File: src/rtl/rgbled_chain_ctrl.sv
`default_nettype none
// ============================================================================
// Module   : rgbled_chain_ctrl
// Purpose  : WS281x-compatible RGB LED chain controller. Holds a per-LED
//            colour store, serialises one frame of NumLeds x 24 bits in
//            G-R-B order (MSB first) on request, inserts the latch interval
//            and can queue one further frame while busy.
// Options  : define RGBLED_BRIGHTNESS_EN to scale every channel byte by
//            (brightness_i + 1) / 256 at the LOAD cycle.
// Revision : 1.0 - initial release
// ============================================================================
module rgbled_chain_ctrl #(
  parameter  int NumLeds     = 4,
  parameter  int T0hCycles   = 16,
  parameter  int T1hCycles   = 32,
  parameter  int BitCycles   = 50,
  parameter  int ResetCycles = 2400,
  localparam int IdxW        = (NumLeds > 1) ? $clog2(NumLeds) : 1
) (
  input  logic            clk_i,
  input  logic            rst_i,
  input  logic            wr_en_i,
  input  logic [IdxW-1:0] wr_idx_i,
  input  logic [23:0]     wr_data_i,
  input  logic [7:0]      brightness_i,
  input  logic            go_i,
  output logic            busy_o,
  output logic            frame_done_o,
  output logic            dout_o
);

  // Timer must hold the longest single interval (latch or a bit phase).
  localparam int MaxCnt = (ResetCycles > BitCycles) ? ResetCycles : BitCycles;
  localparam int CntW   = $clog2(MaxCnt + 1);

  // Reload values: each timed phase counts down to zero inclusive.
  localparam logic [CntW-1:0] T0hLoad   = CntW'(T0hCycles - 1);
  localparam logic [CntW-1:0] T1hLoad   = CntW'(T1hCycles - 1);
  localparam logic [CntW-1:0] T0lLoad   = CntW'(BitCycles - T0hCycles - 1);
  localparam logic [CntW-1:0] T1lLoad   = CntW'(BitCycles - T1hCycles - 1);
  localparam logic [CntW-1:0] LatchLoad = CntW'(ResetCycles - 1);

  localparam logic [IdxW-1:0] LastIdx   = IdxW'(NumLeds - 1);
  localparam logic [IdxW:0]   LedCount  = (IdxW + 1)'(NumLeds);

  typedef enum logic [2:0] {
    ST_IDLE  = 3'd0,
    ST_LOAD  = 3'd1,
    ST_HIGH  = 3'd2,
    ST_LOW   = 3'd3,
    ST_LATCH = 3'd4
  } state_e;

  state_e            state_q, state_d;
  logic [IdxW-1:0]   led_idx_q, led_idx_d;
  logic [4:0]        bit_cnt_q, bit_cnt_d;
  logic [23:0]       shift_q, shift_d;
  logic [CntW-1:0]   cnt_q, cnt_d;
  logic              pending_q, pending_d;
  logic              busy_q, busy_d;
  logic              frame_done_q, frame_done_d;
  logic              dout_q, dout_d;

  logic [23:0]       store_q [NumLeds];
  logic              wr_valid;

  logic [23:0]       sel_colour;
  logic [7:0]        chan_r, chan_g, chan_b;
  logic [23:0]       load_word;

  // --------------------------------------------------------------------------
  // Colour store
  // --------------------------------------------------------------------------
  // Indices beyond the chain length can be encoded when NumLeds is not a
  // power of two; such writes are dropped.
  assign wr_valid = wr_en_i && ({1'b0, wr_idx_i} < LedCount);

  // Colour store write port; cleared by reset, writable in any state.
  always_ff @(posedge clk_i or posedge rst_i) begin
    if (rst_i) begin
      for (int i = 0; i < NumLeds; i++) begin
        store_q[i] <= 24'h000000;
      end
    end else if (wr_valid) begin
      store_q[wr_idx_i] <= wr_data_i;
    end
  end

  // --------------------------------------------------------------------------
  // Per-LED snapshot, optional brightness scaling and G-R-B reordering
  // --------------------------------------------------------------------------
  assign sel_colour = store_q[led_idx_q];

`ifdef RGBLED_BRIGHTNESS_EN
  // c * (b + 1) fits in 17 bits; the transmitted byte is bits [15:8].
  function automatic logic [7:0] scale_chan(input logic [7:0] c, input logic [7:0] br);
    logic [16:0] prod;
    prod = 17'(c) * (17'(br) + 17'd1);
    return 8'(prod >> 8);
  endfunction

  assign chan_r = scale_chan(sel_colour[23:16], brightness_i);
  assign chan_g = scale_chan(sel_colour[15:8],  brightness_i);
  assign chan_b = scale_chan(sel_colour[7:0],   brightness_i);
`else
  logic unused_brightness;
  assign unused_brightness = ^brightness_i;

  assign chan_r = sel_colour[23:16];
  assign chan_g = sel_colour[15:8];
  assign chan_b = sel_colour[7:0];
`endif

  // WS281x devices expect green first, then red, then blue.
  assign load_word = {chan_g, chan_r, chan_b};

  // --------------------------------------------------------------------------
  // Frame sequencer
  // --------------------------------------------------------------------------
  // Next-state, datapath and registered-output decode for the frame FSM.
  always_comb begin
    state_d      = state_q;
    led_idx_d    = led_idx_q;
    bit_cnt_d    = bit_cnt_q;
    shift_d      = shift_q;
    cnt_d        = cnt_q;
    pending_d    = pending_q;
    frame_done_d = 1'b0;

    unique case (state_q)
      ST_IDLE: begin
        // Leaving IDLE consumes any queued request; staying means none exists.
        pending_d = 1'b0;
        if (go_i || pending_q) begin
          state_d = ST_LOAD;
        end
      end

      ST_LOAD: begin
        shift_d   = load_word;
        bit_cnt_d = 5'd23;
        cnt_d     = load_word[23] ? T1hLoad : T0hLoad;
        state_d   = ST_HIGH;
      end

      ST_HIGH: begin
        if (cnt_q == '0) begin
          cnt_d   = shift_q[23] ? T1lLoad : T0lLoad;
          state_d = ST_LOW;
        end else begin
          cnt_d = cnt_q - 1'b1;
        end
      end

      ST_LOW: begin
        if (cnt_q == '0) begin
          if (bit_cnt_q != 5'd0) begin
            // Next bit is shift_q[22] once the register moves up by one.
            shift_d   = {shift_q[22:0], 1'b0};
            bit_cnt_d = bit_cnt_q - 5'd1;
            cnt_d     = shift_q[22] ? T1hLoad : T0hLoad;
            state_d   = ST_HIGH;
          end else if (led_idx_q != LastIdx) begin
            led_idx_d = led_idx_q + 1'b1;
            state_d   = ST_LOAD;
          end else begin
            cnt_d   = LatchLoad;
            state_d = ST_LATCH;
          end
        end else begin
          cnt_d = cnt_q - 1'b1;
        end
      end

      ST_LATCH: begin
        if (cnt_q == '0) begin
          frame_done_d = 1'b1;
          led_idx_d    = '0;
          state_d      = ST_IDLE;
        end else begin
          cnt_d = cnt_q - 1'b1;
        end
      end

      default: begin
        state_d = ST_IDLE;
      end
    endcase

    // Requests during a frame collapse into a single queued frame.
    if ((state_q != ST_IDLE) && go_i) begin
      pending_d = 1'b1;
    end
  end

  // Outputs are decoded from next state so they line up with the state they
  // describe while still coming straight from flops.
  always_comb begin
    busy_d = (state_d != ST_IDLE) || pending_d;
    dout_d = (state_d == ST_HIGH);
  end

  // FSM, datapath and output registers; reset abandons any frame in flight.
  always_ff @(posedge clk_i or posedge rst_i) begin
    if (rst_i) begin
      state_q      <= ST_IDLE;
      led_idx_q    <= '0;
      bit_cnt_q    <= 5'd0;
      shift_q      <= 24'h000000;
      cnt_q        <= '0;
      pending_q    <= 1'b0;
      busy_q       <= 1'b0;
      frame_done_q <= 1'b0;
      dout_q       <= 1'b0;
    end else begin
      state_q      <= state_d;
      led_idx_q    <= led_idx_d;
      bit_cnt_q    <= bit_cnt_d;
      shift_q      <= shift_d;
      cnt_q        <= cnt_d;
      pending_q    <= pending_d;
      busy_q       <= busy_d;
      frame_done_q <= frame_done_d;
      dout_q       <= dout_d;
    end
  end

  assign busy_o       = busy_q;
  assign frame_done_o = frame_done_q;
  assign dout_o       = dout_q;

endmodule
`default_nettype wire
File: config.mk
export PLATFORM = asap7
export DESIGN_NAME = rgbled_chain_ctrl
export DESIGN_NICKNAME = d
export VERILOG_FILES = /design/src/rtl/rgbled_chain_ctrl.sv
export SDC_FILE = /design/constraint.sdc
export NUM_CORES = 1
export LEC_CHECK = 0
export ABC_AREA = 1
export ABC_CLOCK_PERIOD_IN_PS = 1160
export BUFFER_PORTS_ARGS = -buffer_cell BUFx2_ASAP7_75t_R
export CELL_PAD_IN_SITES_DETAIL_PLACEMENT = 0
export CELL_PAD_IN_SITES_GLOBAL_PLACEMENT = 1
export CORE_MARGIN = 0.5
export CORE_UTILIZATION = 35
export CORNER = WC
export CTS_CLUSTER_SIZE = 8
export DETAILED_ROUTE_END_ITERATION = 7
export PLACE_DENSITY_LB_ADDON = 0.1
export SETUP_SLACK_MARGIN = 50.0
export SLEW_MARGIN = 20
export SYNTH_ARGS = -nofsm -noshare
export SYNTH_HDL_FRONTEND = slang
export SYNTH_SLANG_ARGS = --single-unit
File: constraint.sdc
# times in ps, capacitances in fF
create_clock -name clk_i -period 1160 [get_ports clk_i]
set_clock_uncertainty 20 [all_clocks]
set_input_delay 58 -clock clk_i [delete_from_list [all_inputs] [get_ports clk_i]]
set_output_delay 58 -clock clk_i [all_outputs]
set_load 5 [all_outputs]
==> summary.txt, run 1 <==
R2R cell count: 10
switch share: 0.360
switching power of the nets: 168 uW
Setup-failing EPs final: 0
largest net degree at the start of global routing: 77
Pwr Density: 3510 nW/um^2
cells after synthesis: 732
Comb power frac: 0.415
post-cts hold buffer count: 80
Setup Buffers After CTS: 0
Setup crit end kind: register
total power: 466 uW
Initial DRC Count: 169
worst hold path type: in -> reg
peak supply drop: 0.00107 V
RSZ-0062 raised after global routing: no
Residual DRC: 0
remaining antenna violation count: 0
synthesized area per cell: 0.152 sq um
register share of total power: 0.364
hold_sp: wr_data_i[1]
Slew Viols, Final: 0
Data arrival, critical path: 778 ps
first-pass GRT wire length: 3.60 mm
first-pass detailed-route iteration total: 4
Post-Syn Area: 111 sq um
Buffers on Ports: 32
CP peak stage delay: 122 ps
Worst Max-Slew Pin Slew: 245 ps
grt ovf: 0
Longest Clk Path Bufs: 2
Int Pwr: 297 uW
CP Max Fanout: 42
final net count: 1028
Total GRT Usage: 0.0793
async set-reset flop share out of synthesis: 1.00
Setup crit start kind: register
Final Cycle Share: 0.613
status: completed
Post-CTS Resized: 0
M4 WL: 99 um
cell taking the most area after synthesis: DFFASRHQNx1
Post-DP HPWL: 1.36 mm
die height: 18.8 um
cells along the critical path: INVx2 > NOR2x2 > NAND2x2 > INVx3 > NAND2x2 > INVx1 > NOR2x1 > BUFx5 > OAI21x1 > OAI21x1
TritonCTS Buffers: 17
Avg WL per Cell: 1.99 um
Slew headroom: 0.234
Setup TNS Final: 0 ps
Synth Flop Type: DFFASRHQNx1
critical path type: reg -> reg
Clk Tree Root Cell: BUFx4
layout cell share with drive strength beyond 1: 0.283
FF-to-FF Start: state_q[2]$_DFF_PP0_
fmax: 1410 MHz
share of the synthesized area in the top cell type: 0.498
Crit Reg-Reg Endpoint: bit_cnt_q[1]$_DFFE_PP0P_
Die Outline Area: 354 sq um
count leader, synth: AO21x1
clk slew on worst S/H paths: 23 ps
CTS tree: done
Static Leak: 1200 nW
Area Overhead vs Synth: 19.6%
Min Clock Period, post-route: 711 ps
M3 WL: 1.14 mm
Area contributors post-synth: DFFASRHQNx1 50%, AO21x1 12%, NOR2x1 8.7%
Ys Warns: 1
final WL: 2.25 mm
row count: 65
internal reg-to-reg setup slack: 449 ps
CTS sink cnt: 146
chip width: 18.8 um
GP Congestion: 0.513
Yosys reg bits: 146
Clk pwr share: 0.221
data required time of the worst path: 1227 ps
Critical-path top delay cell: BUFx5
core region area: 312 sq um
ant diodes: 0
Max-Cap Viols: 0
wire length on M2: 978 um
H-tree levels: 4
register area share after synthesis: 0.498
clock latency on the worst-skew pair: 125 ps
synth cell count leaders: 156 x AO21x1, 146 x DFFASRHQNx1, 110 x NOR2x1, 74 x OA21x2, 46 x NAND2x1
Hold Violations, Final: 0
vias in the first global route: 7030
Setup crit end: bit_cnt_q[1]$_DFFE_PP0P_
post-synth cell types: 34
vias per cell: 6.49
via count: 7345
Starting Density: 0.356
IO Count: 41
launch point of the worst path: state_q[2]$_DFF_PP0_
-- registers in the layout (all words and copies together) (netlist names) --
| name | cells |
|---|---|
| bit_cnt_q | 5 |
| busy_o | 1 |
| cnt_q | 12 |
| led_idx_q | 2 |
| dout_o | 1 |
| frame_done_o | 1 |
| state_q | 3 |
| shift_q | 24 |
| pending_q | 1 |
| store_q | 96 |
-- logic make-up (layout without fill, tap and decap cells) --
logic type             Yosys count  count (layout)  synth area share
AO/OA/AOI/OAI                  286             286             0.257
AND/OR/NAND/NOR                202             202             0.178
flip-flops                     146             146             0.498
buffers and inverters           89             213            0.0546
XOR/XNOR                         8               8            0.0115
other                            1             146          0.000394
-- cell type report --
cell class	count	area, sq um
multi-input cells	496	49.6
clock buffers	22	4.07
clock inverters	8	0.656
repair buffers	142	11.1
fillers	1553	179
tie cells	146	6.39
well taps	130	3.79
inverters	41	1.92
flip-flops and latches	146	55.3
-- worst max-delay path: cells and delay by family, from the launching register on --
kind	cells	cell delay, ps
AOI/OAI and AO/OA	2	59
and+or+nand+nor	4	221
DFF	1	102
buffers and inverters	4	250
-- how the worst min path moves through the flow --
stage / slack, ps / cells past startpoint / end
2_1_floorplan: 49 / 1 / store_q[0]$_DFFE_PP0P_
3_3_place_gp: 70 / 1 / shift_q[0]$_DFFE_PP0P_
3_5_place_dp: 70 / 1 / shift_q[0]$_DFFE_PP0P_
4_1_cts: 0.2 / 4 / store_q[2]$_DFFE_PP0P_
5_1_grt: 0.9 / 4 / store_q[64]$_DFFE_PP0P_
6_report: 7 / 4 / store_q[49]$_DFFE_PP0P_
-- power groups by stage --
| stage | sequential [mW] | clock (mW) | combinational, mW |
|---|---|---|---|
| floorplan | 0.169 | 0 | 0.181 |
| global placement | 0.171 | 0 | 0.186 |
| detailed placement | 0.172 | 0 | 0.188 |
| finish | 0.170 | 0.103 | 0.194 |
| CTS | 0.170 | 0.105 | 0.194 |
| global route | 0.172 | 0.109 | 0.205 |
-- per-stage QoR --
stage	cells	hold slack, ps	area, sq um	utilization	setup slack [ps]
final	1131	7.45	133	0.426	449
after CTS	1115	0.166	131	0.421	450
after global routing	1131	0.902	133	0.426	417
after global placement	1003	70.1	120	0.386	460
after detailed placement	1005	70.1	121	0.387	454
after floorplan	877	48.6	117	-	385
-- cell usage in the layout (no fill, tap or decap) --
master / netlist / routed
OR4x1: 1 / 1
INVx4: 0 / 1
BUFx5: 0 / 2
NOR2x1: 110 / 110
AO21x1: 156 / 156
BUFx10: 0 / 20
NAND3x2: 2 / 2
NAND2x2: 5 / 5
OAI21x1: 17 / 17
XOR2x2: 4 / 4
BUFx2: 36 / 132
AOI22x1: 24 / 24
OAI22x1: 1 / 1
INVx5: 0 / 3
AND3x1: 7 / 7
NOR2x2: 5 / 5
AOI21x1: 11 / 11
NOR3x1: 1 / 1
BUFx8: 0 / 2
NAND2x1: 46 / 46
INVx3: 1 / 6
AND2x2: 8 / 8
BUFx3: 6 / 4
BUFx6f: 2 / 3
OA21x2: 74 / 74
TIEHIx1: 1 / 146
BUFx4: 0 / 1
XNOR2x2: 4 / 4
NOR3x2: 1 / 1
OR3x1: 4 / 4
INVx1: 37 / 36
AND2x4: 1 / 1
NAND3x1: 11 / 11
OA211x2: 1 / 1
AOI211x1: 1 / 1
INVx2: 3 / 3
DFFASRHQNx1: 146 / 146
OA22x2: 1 / 1
-- metal layers --
metal  global-route usage  vias up  share of wire
M2                  0.188     4236           0.43
M7                      0        -              0
M3                  0.164      250           0.51
M1                      -     2824              -
M4                 0.0191       35          0.044
M5                 0.0144        0          0.016
M6                      0        0              0
No activity file was read; power rests on OpenSTA's default activity.
==> run 2: changes to the inputs <==
ABC_AREA = 0   (was 1)
ABC_CLOCK_PERIOD_IN_PS = 720   (was 1160)
clock period = 720 ps   (was 1160 ps; I/O delays follow)
==> run 2 against run 1 <==
  * Count of clock-buffer cells in the layout grew 3
  * Synthesized area up 0.62%
  * Final area up 2.4%
  * Die area grew 0.59%
  * Register-to-register slack worse by 340 ps
  * Synthesized cell count rose by 2.0%
  * Sequential power rose by 66%
  * Sequential cell count is the same
  * Core utilization rose by 0.23 points
  * Power rose by 42%
  * Critical path type unchanged
  * Critical endpoint is now shift_q[11]$_DFFE_PP0P_
  * Clock power up 78%
  * Setup slack lost 340 ps
  * Largest power group is now registers
==> summary.txt, run 2 <==
status: completed
switching power of the nets: 196 uW
CP peak stage delay: 116 ps
clock latency on the worst-skew pair: 125 ps
Setup-failing EPs final: 0
Ys Warns: 1
Post-DP HPWL: 1.35 mm
vias in the first global route: 7487
Worst path top cell family by delay: simple AND/OR/NAND/NOR gates
vias per cell: 6.61
Comb power frac: 0.296
Clk pwr share: 0.277
CP Buf/Inv Count: 1
Static Leak: 1350 nW
data required time of the worst path: 812 ps
Die Outline Area: 356 sq um
worst hold path type: in -> reg
R2R cell count: 7
layout cell share with drive strength beyond 1: 0.415
Slew headroom: 0.399
Setup crit start kind: register
switch share: 0.297
post-cts hold buffer count: 104
TritonCTS Buffers: 17
Slew Viols, Final: 0
critical path type: reg -> reg
Max-Cap Viols: 0
Avg WL per Cell: 1.98 um
Largest register FFs: 96
cell taking the most area after synthesis: DFFASRHQNx1
DP Area: 121 sq um
count leader, synth: DFFASRHQNx1
remaining antenna violation count: 0
Residual DRC: 0
Clk Tree Root Cell: BUFx4
register share of total power: 0.427
wire length on M2: 986 um
largest register by flop count: store_q
Pwr Density: 4860 nW/um^2
row count: 66
post-synth cell types: 36
M3 WL: 1.19 mm
Area Overhead vs Synth: 21.8%
Buffers on Ports: 32
async set-reset flop share out of synthesis: 1.00
Area contributors post-synth: DFFASRHQNx1 50%, OA21x2 10%, NAND2x1 8.6%
synth cell count leaders: 146 x DFFASRHQNx1, 113 x OA21x2, 110 x NAND2x1, 76 x AO21x1, 52 x AND2x2
H-tree levels: 4
grt ovf: 0
Final Core Density: 0.429
clk slew on worst S/H paths: 23 ps
Setup TNS Final: 0 ps
Initial DRC Count: 180
first-pass GRT wire length: 3.74 mm
final WL: 2.30 mm
peak supply drop: 0.00188 V
CP Max Fanout: 19
DR top layer: M5
cells along the critical path: AND4x2 > AND3x1 > AND2x4 > OA211x2 > BUFx5 > NOR2x1 > AO21x1
Min Clock Period, post-route: 608 ps
Setup Buffers After CTS: 0
Int Pwr: 464 uW
GP Congestion: 0.530
share of the synthesized area in the top cell type: 0.495
synthesized area per cell: 0.150 sq um
RSZ-0062 raised after global routing: no
IO Count: 41
Hold Violations, Final: 0
Starting Density: 0.352
final instance area: 136 sq um
Fin Hold WS: 9.23 ps
chip width: 18.9 um
largest net degree at the start of global routing: 69
Longest Clk Path Bufs: 2
Worst Max-Slew Pin Slew: 192 ps
Post-Syn Area: 112 sq um
worst hold stages: 5
CTS sink cnt: 146
M4 WL: 91 um
Setup crit end kind: register
Total GRT Usage: 0.0812
Synth Flop Type: DFFASRHQNx1
die height: 18.9 um
Yosys reg bits: 146
Crit path depth: 7
largest registers: store_q x96, shift_q x24, cnt_q x12
via count: 7676
ant diodes: 0
core region area: 318 sq um
cells after synthesis: 747
Critical-path top delay cell: DFFASRHQNx1
CTS tree: done
Data arrival, critical path: 701 ps
Final Cycle Share: 0.845
final net count: 1056
first-pass detailed-route iteration total: 3
most frequent cells in the layout: 146 x DFFASRHQNx1, 146 x TIEHIx1, 142 x BUFx2, 113 x OA21x2, 110 x NAND2x1
fmax: 1640 MHz
register area share after synthesis: 0.495
-- run 2: changes by cell type after synthesis, sizes merged, moves of 9 or more --
cell	delta
AOI21	+13
OA211	+25
AND2	+45
AOI22	-22
INV	-15
NOR2	-89
OA21	+39
NAND2	+60
OR2	+28
BUF	+9
AO21	-78
NAND3	-13
-- run 2: worst paths after layout --
kind | startpoint | end | slack, ps
min reg2reg | cnt_q[8]$_DFFE_PP0P_ | cnt_q[8]$_DFFE_PP0P_ | 69
min | wr_data_i[18] | store_q[42]$_DFFE_PP0P_ | 9
min in group asynchronous | rst_i | shift_q[19]$_DFFE_PP0P_ | 23
max in group asynchronous | rst_i | store_q[48]$_DFFE_PP0P_ | 477
max reg2reg | cnt_q[0]$_DFFE_PP0P_ | shift_q[11]$_DFFE_PP0P_ | 112
max | cnt_q[0]$_DFFE_PP0P_ | shift_q[11]$_DFFE_PP0P_ | 112
-- run 2: worst reg2reg max path: cells and delay by family, from the launching register on --
family	cells	stage delay [ps]
and+or+nand+nor	4	239
DFF	1	116
buffers and inverters	1	88
AOI/OAI and AO/OA	2	133
-- run 2: logic make-up (layout without fill, tap and decap cells) --
kind of cell / count (synthesis) / count (layout) / share of synthesized area
flip-flops: 146 / 146 / 0.495
XOR/XNOR: 2 / 2 / 0.00287
other: 1 / 146 / 0.000391
buffers and inverters: 83 / 221 / 0.0565
AND/OR/NAND/NOR: 248 / 248 / 0.197
AO/OA/AOI/OAI: 267 / 267 / 0.248
-- run 2: cell type report --
class | count | area [sq um]
fill | 1640 | 181
sequential | 146 | 55.3
multi-input combinational | 517 | 50.1
timing repair buffer | 164 | 13.9
tie | 146 | 6.39
clock buffer | 25 | 4.81
tap | 132 | 3.85
inverter | 26 | 1.24
clock inverter | 6 | 0.467
-- run 2: power groups by stage --
stage	clock network [mW]	logic (mW)	registers, mW
2_1_floorplan	0	0.166	0.280
6_report	0.183	0.196	0.283
5_1_grt	0.192	0.207	0.287
4_1_cts	0.186	0.194	0.283
3_3_place_gp	0	0.177	0.285
3_5_place_dp	0	0.183	0.286
-- run 2: routing by layer --
| metal | track usage | vias to the layer above |
|---|---|---|
| M7 | 0 | - |
| M6 | 0 | 0 |
| M5 | 0.0158 | 0 |
| M4 | 0.0158 | 37 |
| M3 | 0.169 | 200 |
| M2 | 0.195 | 4522 |
| M1 | - | 2917 |
-- run 2: per-stage QoR --
stage	setup WS [ps]	std cells	total power, mW
5_1_grt	90.9	1162	0.685
6_report	112	1162	0.662
3_5_place_dp	123	1017	0.469
2_1_floorplan	235	892	0.446
4_1_cts	113	1152	0.663
3_3_place_gp	128	1014	0.463
==> run 3: changes to the inputs <==
ABC_CLOCK_PERIOD_IN_PS = 540   (was 720)
clock period = 540 ps   (was 720 ps; I/O delays follow)
==> run 3 against run 2 <==
  * Fmax increased by 28%
  * Final area increased by 1.4%
  * Routed wire length increased by 2.0%
  * Critical path depth unchanged
  * Critical endpoint is now cnt_q[7]$_DFFE_PP0P_
  * Largest cell class unchanged
  * Largest power group unchanged
  * Highest routed layer unchanged
==> summary.txt, run 3 (synthesized netlist as in run 2, its figures left out) <==
grt ovf: 0
DP Area: 122 sq um
first-pass detailed-route iteration total: 4
largest net degree at the start of global routing: 80
Setup crit start kind: register
GP Congestion: 0.523
clock latency on the worst-skew pair: 125 ps
IO Count: 41
Min Clock Period, post-route: 476 ps
Area Overhead vs Synth: 23.5%
Setup-failing EPs final: 0
CP Buf/Inv Count: 1
Avg WL per Cell: 1.95 um
final net count: 1096
Cells after DPL: 1025
cells along the critical path: AND4x2 > AND3x1 > BUFx3 > OA21x2 > AND2x4 > AO21x1 > AO32x1
Crit Reg-Reg Endpoint: cnt_q[7]$_DFFE_PP0P_
final WL: 2.35 mm
RSZ-0062 raised after global routing: no
commonest non-fill, non-tap cell in the layout: BUFx2
clk slew on worst S/H paths: 25 ps
final instance area: 138 sq um
final setup margin: 63.8 ps
Post-DP HPWL: 1.36 mm
H-tree levels: 4
Data arrival, critical path: 548 ps
Static Leak: 1370 nW
Worst Max-Slew Pin Slew: 173 ps
row count: 66
via count: 7908
Largest register FFs: 96
Critical-path top delay cell: DFFASRHQNx1
peak supply drop: 0.00217 V
core region area: 318 sq um
Longest Clk Path Bufs: 2
Buffers on Ports: 32
Pwr Density: 6370 nW/um^2
CP Max Fanout: 8
most frequent cells in the layout: 184 x BUFx2, 146 x DFFASRHQNx1, 146 x TIEHIx1, 113 x OA21x2, 111 x NAND2x1
Starting Density: 0.352
first-pass GRT wire length: 3.75 mm
die height: 18.9 um
Worst path top cell family by delay: simple AND/OR/NAND/NOR gates
largest register by flop count: store_q
ant diodes: 0
CTS tree: done
Clk Tree Root Cell: BUFx4
chip width: 18.9 um
CP peak stage delay: 92 ps
Hold Violations, Final: 0
Residual DRC: 0
Slew Viols, Final: 0
status: completed
TritonCTS Buffers: 17
Slew headroom: 0.458
Total GRT Usage: 0.0821
FF-to-FF Start: cnt_q[3]$_DFFE_PP0P_
Setup TNS Final: 0 ps
R2R cell count: 7
internal reg-to-reg setup slack: 64 ps
Fin Hold WS: 11.0 ps
layout cell share with drive strength beyond 1: 0.438
Max-Cap Viols: 0
Die Outline Area: 356 sq um
Final Cycle Share: 0.882
critical path type: reg -> reg
vias in the first global route: 7475
final cell count without fillers: 1203
largest registers: store_q x96, shift_q x24, cnt_q x12
fmax: 2100 MHz
data required time of the worst path: 612 ps
worst hold path type: in -> async
remaining antenna violation count: 0
Setup crit end kind: register
vias per cell: 6.57
CTS sink cnt: 146
dpl ws: 53.7 ps
Initial DRC Count: 118
[run 3: power by group]
part | total (mW) | internal [mW] | switching, mW
Combinational | 0.276 | 0.159 | 0.117
Clock | 0.232 | 0.129 | 0.103
Sequential | 0.371 | 0.319 | 0.0507
[run 3: worst max-delay path by stage]
| stage | start | endpoint | slack [ps] | cells after the start |
|---|---|---|---|---|
| 2_1_floorplan | cnt_q[0]$_DFFE_PP0P_ | bit_cnt_q[2]$_DFFE_PP0P_ | 55 | 8 |
| 3_3_place_gp | cnt_q[3]$_DFFE_PP0P_ | shift_q[12]$_DFFE_PP0P_ | 54 | 7 |
| 3_5_place_dp | cnt_q[3]$_DFFE_PP0P_ | shift_q[20]$_DFFE_PP0P_ | 54 | 7 |
| 4_1_cts | cnt_q[3]$_DFFE_PP0P_ | shift_q[11]$_DFFE_PP0P_ | 45 | 7 |
| 5_1_grt | cnt_q[3]$_DFFE_PP0P_ | cnt_q[7]$_DFFE_PP0P_ | 51 | 7 |
| 6_report | cnt_q[3]$_DFFE_PP0P_ | cnt_q[7]$_DFFE_PP0P_ | 64 | 7 |
[run 3: area by class of cell]
class / instances / area [sq um]
Clock buffer: 22 / 4.10
Clock inverter: 10 / 0.904
Fill cell: 1644 / 180
Inverter: 26 / 1.24
Multi-Input combinational cell: 518 / 50.2
Sequential cell: 146 / 55.3
Tap cell: 132 / 3.85
Tie cell: 146 / 6.39
Timing Repair Buffer: 203 / 16.0
[run 3: repair_timing]
| action | 4_1_cts | 5_1_grt |
|---|---|---|
| setup buffers | 2 | 13 |
| hold buffers | 125 | 3 |
| pin swaps | 1 | 1 |
| gates cloned | 0 | 1 |
| endpoints found under the hold margin | 179 | 7 |
| endpoints found under the setup margin | 13 | 35 |
[run 3: worst min-delay path, delay by kind of cell]
family / cells / cell delay (ps)
buf+inv: 6 / 175
[run 3: through the flow]
step,power [mW],utilization
after floorplan,0.594,-
after global placement,0.619,0.383
after detailed placement,0.623,0.383
after CTS,0.873,0.428
after global routing,0.913,0.435
final,0.879,0.435
[run 3: layer usage]
layer	up-vias	track usage	part of all wire	wire, um
M7	-	0	0	0
M6	0	0	0	0
M5	0	0.0185	0.014	34
M4	42	0.0158	0.055	130
M3	330	0.172	0.51	1200
M2	4537	0.193	0.42	979
M1	2999	-	-	-
